`src/rtl/bus_generator_arbiter.sv`:
```
// bus_generator_arbiter: shared-bus emulator and round-robin arbiter.
// Each bus index is an independent arbiter that pops one packet from a
// pending device and routes it by the 8-bit destination ID held in the
// packet's top byte (unicast, or broadcast to every device except the sender).
//
// Build option:
//   BS_BROADCAST_EN - when defined, ID == broadcast is delivered to all other
//                     devices; when undefined it is popped and dropped like
//                     any other unknown ID.
//
// state | meaning
// ------+---------------------------------------------------------------
// IDLE  | waiting for a pending device; issues the pop pulse on grant
// POP   | captures the granted head packet and decodes its destination
// PUSH  | push pulse is on the bus; returns to IDLE next cycle
module bus_generator_arbiter #(
    parameter int          bits      = 1,
    parameter int          drvrs     = 4,
    parameter int          pckg_sz   = 16,
    parameter logic [7:0]  broadcast = 8'hFF
) (
    input  logic                                       clk,
    input  logic                                       reset,
    input  logic [bits-1:0][drvrs-1:0]                 pndng,
    input  logic [bits-1:0][drvrs-1:0][pckg_sz-1:0]    D_pop,
    output logic [bits-1:0][drvrs-1:0]                 pop,
    output logic [bits-1:0][drvrs-1:0]                 push,
    output logic [bits-1:0][drvrs-1:0][pckg_sz-1:0]    D_push
);

    localparam int idx_w = (drvrs > 1) ? $clog2(drvrs) : 1;

    typedef enum logic [1:0] {
        IDLE = 2'd0,
        POP  = 2'd1,
        PUSH = 2'd2
    } state_t;

    genvar b;
    generate
        for (b = 0; b < bits; b++) begin : g_bus
            state_t             state_q, state_d;
            logic [idx_w-1:0]   rr_q, rr_d;
            logic [idx_w-1:0]   grant_q, grant_d;
            logic [idx_w-1:0]   cand;
            logic               found;
            logic [drvrs-1:0]   pop_q, pop_d;
            logic [drvrs-1:0]   push_q, push_d;
            logic [pckg_sz-1:0] pkt_q, pkt_d;
            logic [7:0]         dest;

            // State, round-robin pointer, grant and registered outputs.
            // The pointer resets to the last device so device 0 wins first.
            always_ff @(posedge clk or posedge reset) begin
                if (reset) begin
                    state_q <= IDLE;
                    rr_q    <= idx_w'(drvrs - 1);
                    grant_q <= '0;
                    pop_q   <= '0;
                    push_q  <= '0;
                    pkt_q   <= '0;
                end else begin
                    state_q <= state_d;
                    rr_q    <= rr_d;
                    grant_q <= grant_d;
                    pop_q   <= pop_d;
                    push_q  <= push_d;
                    pkt_q   <= pkt_d;
                end
            end

            // Next-state logic: round-robin grant search, capture and routing.
            always_comb begin
                state_d = state_q;
                rr_d    = rr_q;
                grant_d = grant_q;
                pop_d   = '0;
                push_d  = '0;
                pkt_d   = pkt_q;
                cand    = '0;
                found   = 1'b0;
                dest    = D_pop[b][grant_q][pckg_sz-1 -: 8];

                case (state_q)
                    IDLE: begin
                        // Search starts one past the last grant and wraps.
                        for (int i = 1; i <= drvrs; i++) begin
                            cand = idx_w'((int'(rr_q) + i) % drvrs);
                            if (!found && pndng[b][cand]) begin
                                found   = 1'b1;
                                grant_d = cand;
                            end
                        end
                        if (found) begin
                            rr_d           = grant_d;
                            pop_d[grant_d] = 1'b1;
                            state_d        = POP;
                        end
                    end

                    POP: begin
                        // The head is taken even if pndng dropped this cycle.
                        pkt_d = D_pop[b][grant_q];
                        if (int'(dest) < drvrs) begin
                            for (int i = 0; i < drvrs; i++) begin
                                push_d[i] = (dest == 8'(i));
                            end
                        end
`ifdef BS_BROADCAST_EN
                        else if (dest == broadcast) begin
                            for (int i = 0; i < drvrs; i++) begin
                                push_d[i] = (i != int'(grant_q));
                            end
                        end
`endif
                        state_d = PUSH;
                    end

                    PUSH: begin
                        state_d = IDLE;
                    end

                    default: begin
                        state_d = IDLE;
                    end
                endcase
            end

            assign pop[b]  = pop_q;
            assign push[b] = push_q;

            // Every lane carries the same delivered packet.
            for (genvar i = 0; i < drvrs; i++) begin : g_lane
                assign D_push[b][i] = pkt_q;
            end
        end
    endgenerate

endmodule

```
`config.mk`:
```
export PLATFORM = ihp-sg13g2
export DESIGN_NAME = bus_generator_arbiter
export DESIGN_NICKNAME = d
export VERILOG_FILES = /design/src/rtl/bus_generator_arbiter.sv
export SDC_FILE = /design/constraint.sdc
export NUM_CORES = 1
export LEC_CHECK = 0
export ABC_AREA = 1
export BUFFER_PORTS_ARGS = -buffer_cell sg13g2_buf_4
export CORE_ASPECT_RATIO = 2
export CORE_MARGIN = 17
export CORE_UTILIZATION = 50
export DETAILED_ROUTE_END_ITERATION = 12
export PLACE_DENSITY = 0.86
export SLEW_MARGIN = 10
export SYNTH_ARGS = -nofsm -noshare
export SYNTH_HDL_FRONTEND = slang
export SYNTH_SLANG_ARGS = --single-unit
```
`constraint.sdc`:
```
create_clock -name clk -period 2.49 [get_ports clk]
set_clock_uncertainty 0.1 [all_clocks]
set_input_delay 0.3735 -clock clk [delete_from_list [all_inputs] [get_ports clk]]
set_output_delay 0.3735 -clock clk [all_outputs]
set_load 0.05 [all_outputs]
```
==> results of run 1 <==
[worst max-delay path by stage]
stage / startpoint / endpoint / slack (ps)
global route: g_bus[0].grant_q[0] / push[3] / 710
detailed placement: g_bus[0].grant_q[0] / push[3] / 920
CTS: g_bus[0].grant_q[0] / push[3] / 900
floorplan: pndng[2] / pop[1] / 1240
finish: g_bus[0].grant_q[0] / push[3] / 880
global placement: g_bus[0].rr_q[0] / pop[2] / 1020
[state kept, by name, summed over array words and instances (netlist names)]
register / count
g_bus.pkt_q: 16
pop: 4
push: 4
g_bus.grant_q: 2
g_bus.rr_q: 2
g_bus.state_q: 2
[power by group]
group / switching, mW / internal [mW]
Clock: 0.120 / 0.134
Sequential: 0.156 / 0.933
Combinational: 1.68 / 0.940
[cell usage after synthesis, drive strengths merged]
cell,number,area share (%)
o21ai,31,7.3
nor3,5,1.4
xor2,1,0.38
nand2b,1,0.23
nor2,35,7.2
buf,60,13
a22oi,6,1.7
xnor2,1,0.38
inv,28,4.2
nand3,6,1.4
nand2,51,11
nor2b,5,1.2
mux2,12,5.6
dfrbpq,30,38
a21oi,31,7.3
[routing by layer]
metal | vias up | share of wire [%] | GRT usage [%]
Metal1 | 1183 | - | -
Metal2 | 1059 | 58 | 33.4
Metal3 | 101 | 36 | 12.4
Metal4 | 0 | 6.1 | 0.0672
Metal5 | - | 0 | 0
[logic make-up (layout without fill, tap and decap cells)]
| group | after synthesis | in the layout | synth area share, % |
|---|---|---|---|
| AND/OR/NAND/NOR | 103 | 103 | 22.5 |
| buffers and inverters | 88 | 201 | 16.9 |
| AO/OA/AOI/OAI | 68 | 68 | 16.2 |
| flip-flops | 30 | 30 | 38.0 |
| multiplexers | 12 | 12 | 5.63 |
| XOR/XNOR | 2 | 2 | 0.751 |
[through the flow]
step	utilization (%)	area, um2	hold slack [ps]	power [mW]
after floorplan	-	3860	231	2.92
after global placement	75.0	5580	238	3.65
after detailed placement	75.0	5580	243	3.71
after CTS	76.9	5720	256	3.98
after global routing	76.9	5720	269	4.15
final	76.9	5720	248	3.96
[critical path, cell delays in order (launching register included)]
cell      delay [ps]
dfrbpq_1         250
inv_1            140
buf_1            140
buf_1            140
nand2_1           50
a22oi_1           90
nor2_1           120
nand3_1           90
nor3_1           160
nand2b_1         110
nor2_1            90
[area by class of cell]
type / instances / area, um2
Multi-Input combinational cell: 185 / 1740
Sequential cell: 30 / 1470
Clock inverter: 2 / 10.9
Timing Repair Buffer: 162 / 2200
Fill cell: 350 / 1710
Inverter: 28 / 163
Clock buffer: 9 / 131
==> results.cfg, run 1 <==
[route]
wl_metal2_mm = 6.70
dr_wl_metal3_mm = 4.08
drt-wirelength-per-cell_um = 27.6
firstDrtPassIters = 4
wl_metal4_um = 701
post-route-drc-count = 0
antenna_left = 0
drt_wl_total_mm = 11.5
drtIter0Drc = 190
via_per_inst = 5.63
vias = 2343

[sta]
fmax_ghz = 0.620
setup_tns_ps = 0
finalHoldViolCount = 0
fin_crit_ps = 1610
drv_fanout = 0
tightest_slew_ps = 260
setup_ws_ps = 877
rsz0062_at_grt = no
slew_headroom_pct = 89.6
finalSetupViolCount = 0
drv_slew = 0
finalCritPeriodShare_pct = 64.8

[worst_hold_path]
whs_endpoint = g_bus[0].rr_q[0]
hp-start = g_bus[0].rr_q[0]
whs_path_depth = 2
worst_hold_path_type = register to register

[placement]
dpl.cell_count = 405
dpl.hpwl_mm = 10.0
gp_congestion = 0.547
dp_slack_ps = 917
portBuffers = 141

[worst_setup_path]
timing.rr.start = g_bus[0].grant_q[0]
reg2reg_to = push[3]
critPathKind = register to register
cp-start-kind = register
r2r_slack_ps = 880
critPathRequiredTime_ps = 2470
cp.arrival_ps = 1590
crit_fanout = 8
rr_worst_depth = 10
crit_path_end_kind = register

[power]
p_leak_nw = 155
peakVddDrop_v = 0.00462
powerDensity_mw_per_mm2 = 693

[die]
initial_utilization_pct = 52.0
dieArea_mm2 = 0.0152
ios = 142
die_w_um = 96.2
core_mm2 = 0.00743
rows = 32
n_tap_cell = 0
die_y_um = 158

[grt]
grt_overflow_total = 0
grt_pass1_wl_mm = 16.6
grtUsageTotal_pct = 10.6
antenna_found_initial = 0
grt_max_degree = 9
grt_pass1_vias = 2121

[clock_tree]
clk_pin_slew_ps = 40
cts.sinks = 30
cts_buffers = 9
tritoncts = built
holdBufCountCts = 0
cts_setup_buffers = 0
clockBufferDepth = 2
cts_root_buf = buf_4
h-tree-depth = 3
clock_latency_ps = 210
cts.repair.resized = 0

[logic_synthesis]
yosysWarnings = 1
ys_seq_elements = 30
synth_cell_types = 21
syn_nets = 373
post_synth.cell_area_avg_um2 = 12.8
seq_area_frac_synth_pct = 38.0
synth_area_mm2 = 0.00386
synthCells = 303

[layout]
diodes = 0
final_common_cell = buf_4
syn_to_final_growth_pct = 47.9
layout_common_cells = buf_4 (150), nand2_1 (35), o21ai_1 (31), a21oi_1 (31), dfrbpq_1 (30)
fin_cells = 416
drive_gt1_share_pct = 43.3
finalNetCount = 486

[flow_run]
drv_cap = 0

[run_status]
outcome = completed
Note: power is estimated with default switching activity, not from simulation.
==> run 2, diff against run 1 <==
--- a/config.mk
+++ b/config.mk
@@ -9,9 +9,9 @@
 export BUFFER_PORTS_ARGS = -buffer_cell sg13g2_buf_4
 export CORE_ASPECT_RATIO = 2
 export CORE_MARGIN = 17
-export CORE_UTILIZATION = 50
+export CORE_UTILIZATION = 46
 export DETAILED_ROUTE_END_ITERATION = 12
-export PLACE_DENSITY = 0.86
+export PLACE_DENSITY = 0.8
 export SLEW_MARGIN = 10
 export SYNTH_ARGS = -nofsm -noshare
 export SYNTH_HDL_FRONTEND = slang
==> constraint.sdc (replaced) <==
create_clock -name clk -period 1.7 [get_ports clk]
set_clock_uncertainty 0.1 [all_clocks]
set_input_delay 0.255 -clock clk [delete_from_list [all_inputs] [get_ports clk]]
set_output_delay 0.255 -clock clk [all_outputs]
set_load 0.05 [all_outputs]
==> results.cfg, run 2 (same netlist as run 1, synthesis figures left out) <==
[route]
drtIter0Drc = 190
antenna_left = 0
drt_wl_total_mm = 11.3
via_per_inst = 5.53
firstDrtPassIters = 4
dr_wl_metal3_mm = 3.90
wl_metal2_mm = 6.65
drt-wirelength-per-cell_um = 27.0
wl_metal4_um = 709
vias = 2305
post-route-drc-count = 0

[sta]
finalCritPeriodShare_pct = 87.9
tightest_slew_ps = 256
fin_crit_ps = 1490
drv_slew = 0
setup_tns_ps = 0
drv_fanout = 0
slew_headroom_pct = 89.8
rsz0062_at_grt = no
fmax_ghz = 0.669
finalHoldViolCount = 0
finalSetupViolCount = 0

[power]
powerDensity_mw_per_mm2 = 1010
p_leak_nw = 190
peakVddDrop_v = 0.00862
p_total_mw = 5.79

[die]
die_w_um = 98.8
ios = 142
n_tap_cell = 0
rows = 33
initial_utilization_pct = 48.2
core_mm2 = 0.00802
die_y_um = 164
dieArea_mm2 = 0.0162

[run_status]
outcome = completed

[clock_tree]
clock_latency_ps = 220
clk_pin_slew_ps = 40
clockBufferDepth = 2
cts_setup_buffers = 0
holdBufCountCts = 0
h-tree-depth = 3
cts_buffers = 9
cts.sinks = 30
cts.repair.resized = 0
cts_root_buf = buf_4
tritoncts = built

[grt]
grt_overflow_total = 0
grt_pass1_wl_mm = 16.4
antenna_found_initial = 0
grtUsageTotal_pct = 9.89
grt_max_degree = 9
grt_pass1_vias = 2141

[worst_setup_path]
crit_path_end_kind = register
slowest_delay_ps = 270
cp.arrival_ps = 1490
cp-start-kind = register
critPathKind = register to register
path_common_cell = buf_1
crit_fanout = 8
crit_path_top_delay_cell = dfrbpq_1
cp_cell_sequence = buf_1 > buf_1 > buf_1 > a21oi_1 > o21ai_1 > nand2_1 > nand2b_1 > nor2_1
critPathRequiredTime_ps = 1690

[layout]
finalCoreUtilization_pct = 71.3
final_common_cell = buf_4
syn_to_final_growth_pct = 48.1
largest_reg_flops = 16
top_register = g_bus.pkt_q
diodes = 0
drive_gt1_share_pct = 43.2
stdcell_area_mm2 = 0.00572
finalNetCount = 487
layout_common_cells = buf_4 (150), nand2_1 (35), o21ai_1 (31), a21oi_1 (31), dfrbpq_1 (30)

[placement]
dpl.hpwl_mm = 9.85
placed_area_mm2 = 0.00558
gp_congestion = 0.515
portBuffers = 141

[flow_run]
drv_cap = 0

[worst_hold_path]
worst_hold_path_type = primary input to register
-- run 2: layer usage --
layer   global-route usage (%)  share of wire [%]  up-vias
Metal1                       -                  -     1188
Metal2                    30.3                 59     1030
Metal3                    11.3                 35       87
Metal4                   0.209                6.3        0
Metal5                       0                  0        -
-- run 2: per-stage QoR --
step	std cells	hold slack, ps	setup WS (ps)
final	417	219	206
after global routing	417	215	28.7
after CTS	417	214	192
after detailed placement	406	246	200
after global placement	406	227	211
after floorplan	303	231	529
-- run 2: area by class of cell --
type	count	area, um2
clock buffers	9	131
clock inverters	2	10.9
fillers	417	2300
inverters	28	163
multi-input cells	185	1740
flip-flops and latches	30	1470
repair buffers	163	2210
-- run 2: critical path, delay by kind of cell (launching register included) --
| family | cells | cell delay, ps |
|---|---|---|
| AO/OA/AOI/OAI | 2 | 160 |
| flip-flops | 1 | 270 |
| AND/OR/NAND/NOR | 3 | 280 |
| buffers and inverters | 3 | 570 |
-- run 2: worst paths after layout --
| path | start | to | slack, ps | cells past startpoint |
|---|---|---|---|---|
| max | g_bus[0].grant_q[0] | push[2] | 210 | 8 |
| min | D_pop[13] | g_bus[0].pkt_q[13] | 220 | 5 |
| max reg2reg | g_bus[0].grant_q[0] | push[2] | 210 | 8 |
| min reg2reg | g_bus[0].state_q[1] | g_bus[0].state_q[1] | 250 | 1 |
| max in group asynchronous | reset | g_bus[0].state_q[1] | 890 | 3 |
| min in group asynchronous | reset | g_bus[0].pkt_q[1] | 300 | 2 |
-- run 2: power by group --
group / internal [mW] / switching (mW)
clock: 0.196 / 0.163
combinational: 1.38 / 2.44
sequential: 1.37 / 0.243
==> run 3, diff against run 2 <==
--- a/config.mk
+++ b/config.mk
@@ -11,7 +11,7 @@
 export CORE_MARGIN = 17
 export CORE_UTILIZATION = 46
 export DETAILED_ROUTE_END_ITERATION = 12
-export PLACE_DENSITY = 0.8
+export PLACE_DENSITY = 0.82
 export SLEW_MARGIN = 10
 export SYNTH_ARGS = -nofsm -noshare
 export SYNTH_HDL_FRONTEND = slang
==> results.cfg, run 3 (same netlist as run 1, synthesis figures left out) <==
[route]
drtIter0Drc = 212
drt_wl_total_mm = 11.3
drt-wirelength-per-cell_um = 27.0
wl_metal4_um = 527
dr_wl_metal3_mm = 3.88
vias = 2250
post-route-drc-count = 0
wl_metal2_mm = 6.86
antenna_left = 0
firstDrtPassIters = 4
via_per_inst = 5.38

[clock_tree]
cts_root_buf = buf_4
cts.sinks = 30
clock_latency_ps = 220
tritoncts = built
clk_pin_slew_ps = 40
holdBufCountCts = 0
cts_setup_buffers = 0
cts_buffers = 9
h-tree-depth = 3
clockBufferDepth = 2
cts.repair.resized = 0

[sta]
setup_tns_ps = 0
drv_slew = 0
finalHoldViolCount = 0
finalSetupViolCount = 0
fmax_ghz = 0.701
slew_headroom_pct = 90.1
fin_crit_ps = 1430
drv_fanout = 0
tightest_slew_ps = 248
hold_ws_ps = 216
finalCritPeriodShare_pct = 84.0
setup_ws_ps = 273
rsz0062_at_grt = no

[layout]
diodes = 0
top_register = g_bus.pkt_q
finalNetCount = 488
layout_common_cells = buf_4 (150), nand2_1 (35), o21ai_1 (31), a21oi_1 (31), dfrbpq_1 (30)
largest_reg_flops = 16
finalCoreUtilization_pct = 71.4
final_common_cell = buf_4
drive_gt1_share_pct = 43.1
fillers = 408
fin_cells = 418
syn_to_final_growth_pct = 48.3
stdcell_area_mm2 = 0.00573

[worst_setup_path]
crit_path_top_delay_cell = dfrbpq_1
critPathKind = register to register
path_common_cell = buf_1
slowest_delay_ps = 230
path_delay_family = buffers and inverters
crit_fanout = 8
cp-start-kind = register
cp_cell_sequence = inv_1 > buf_1 > buf_1 > buf_1 > a21oi_1 > o21ai_1 > o21ai_1 > mux2_1
crit_path_end_kind = register
cp.arrival_ps = 1420
critPathBufInv = 4
critPathRequiredTime_ps = 1700

[run_status]
outcome = completed

[die]
initial_utilization_pct = 48.2
dieArea_mm2 = 0.0162
die_y_um = 164
ios = 142
die_w_um = 98.8
core_mm2 = 0.00802
n_tap_cell = 0
rows = 33

[placement]
placed_area_mm2 = 0.00559
gp_congestion = 0.521
portBuffers = 141
dpl.hpwl_mm = 9.88
dp_slack_ps = 292
dpl.cell_count = 407

[power]
p_total_mw = 5.79
peakVddDrop_v = 0.00653
p_seq_share_pct = 27.9
p_leak_nw = 192
power.switching_mw = 2.85
p_comb_share_pct = 65.8
p_clk_share_pct = 6.3
internal_power_mw = 2.95
switching_share_pct = 49.1
powerDensity_mw_per_mm2 = 1010

[grt]
grt_overflow_total = 0
grt_pass1_vias = 2108
grt_max_degree = 9
grtUsageTotal_pct = 10.0
grt_pass1_wl_mm = 16.6
antenna_found_initial = 0

[flow_run]
drv_cap = 0

[worst_hold_path]
worst_hold_path_type = register to register
-- run 3: cell type report --
| cell class | count | area (um2) | share of cell area [%] |
|---|---|---|---|
| clock buffers | 9 | 131 | 2.28 |
| multi-input cells | 185 | 1740 | 30.4 |
| clock inverters | 2 | 10.9 | 0.190 |
| repair buffers | 164 | 2210 | 38.6 |
| inverters | 28 | 163 | 2.85 |
| flip-flops and latches | 30 | 1470 | 25.6 |
-- run 3: layer usage --
metal / track usage [%] / vias to the layer above / share of wire, %
Metal3: 11.6 / 78 / 34
Metal2: 30.5 / 982 / 61
Metal1: - / 1190 / -
Metal4: 0.239 / 0 / 4.7
Metal5: 0 / - / 0
-- run 3: worst paths after layout --
check                      depth (start not counted)                 from             endpoint  slack [ps]
max                                                8  g_bus[0].grant_q[0]    g_bus[0].pkt_q[0]         270
min                                                1  g_bus[0].state_q[1]  g_bus[0].state_q[1]         220
max reg2reg                                        8  g_bus[0].grant_q[0]    g_bus[0].pkt_q[0]         270
min reg2reg                                        1  g_bus[0].state_q[1]  g_bus[0].state_q[1]         220
max in group asynchronous                          3                reset   g_bus[0].pkt_q[15]         890
min in group asynchronous                          2                reset    g_bus[0].pkt_q[8]         290
-- run 3: power by group through the flow --
stage                     clock network [mW]  registers [mW]  logic [mW]
after floorplan                            0            1.84        2.44
after global placement                     0            1.61        3.75
after detailed placement                   0            1.63        3.81
after CTS                              0.377            1.62        3.82
after global routing                   0.405            1.66        4.06
final                                  0.367            1.61        3.81
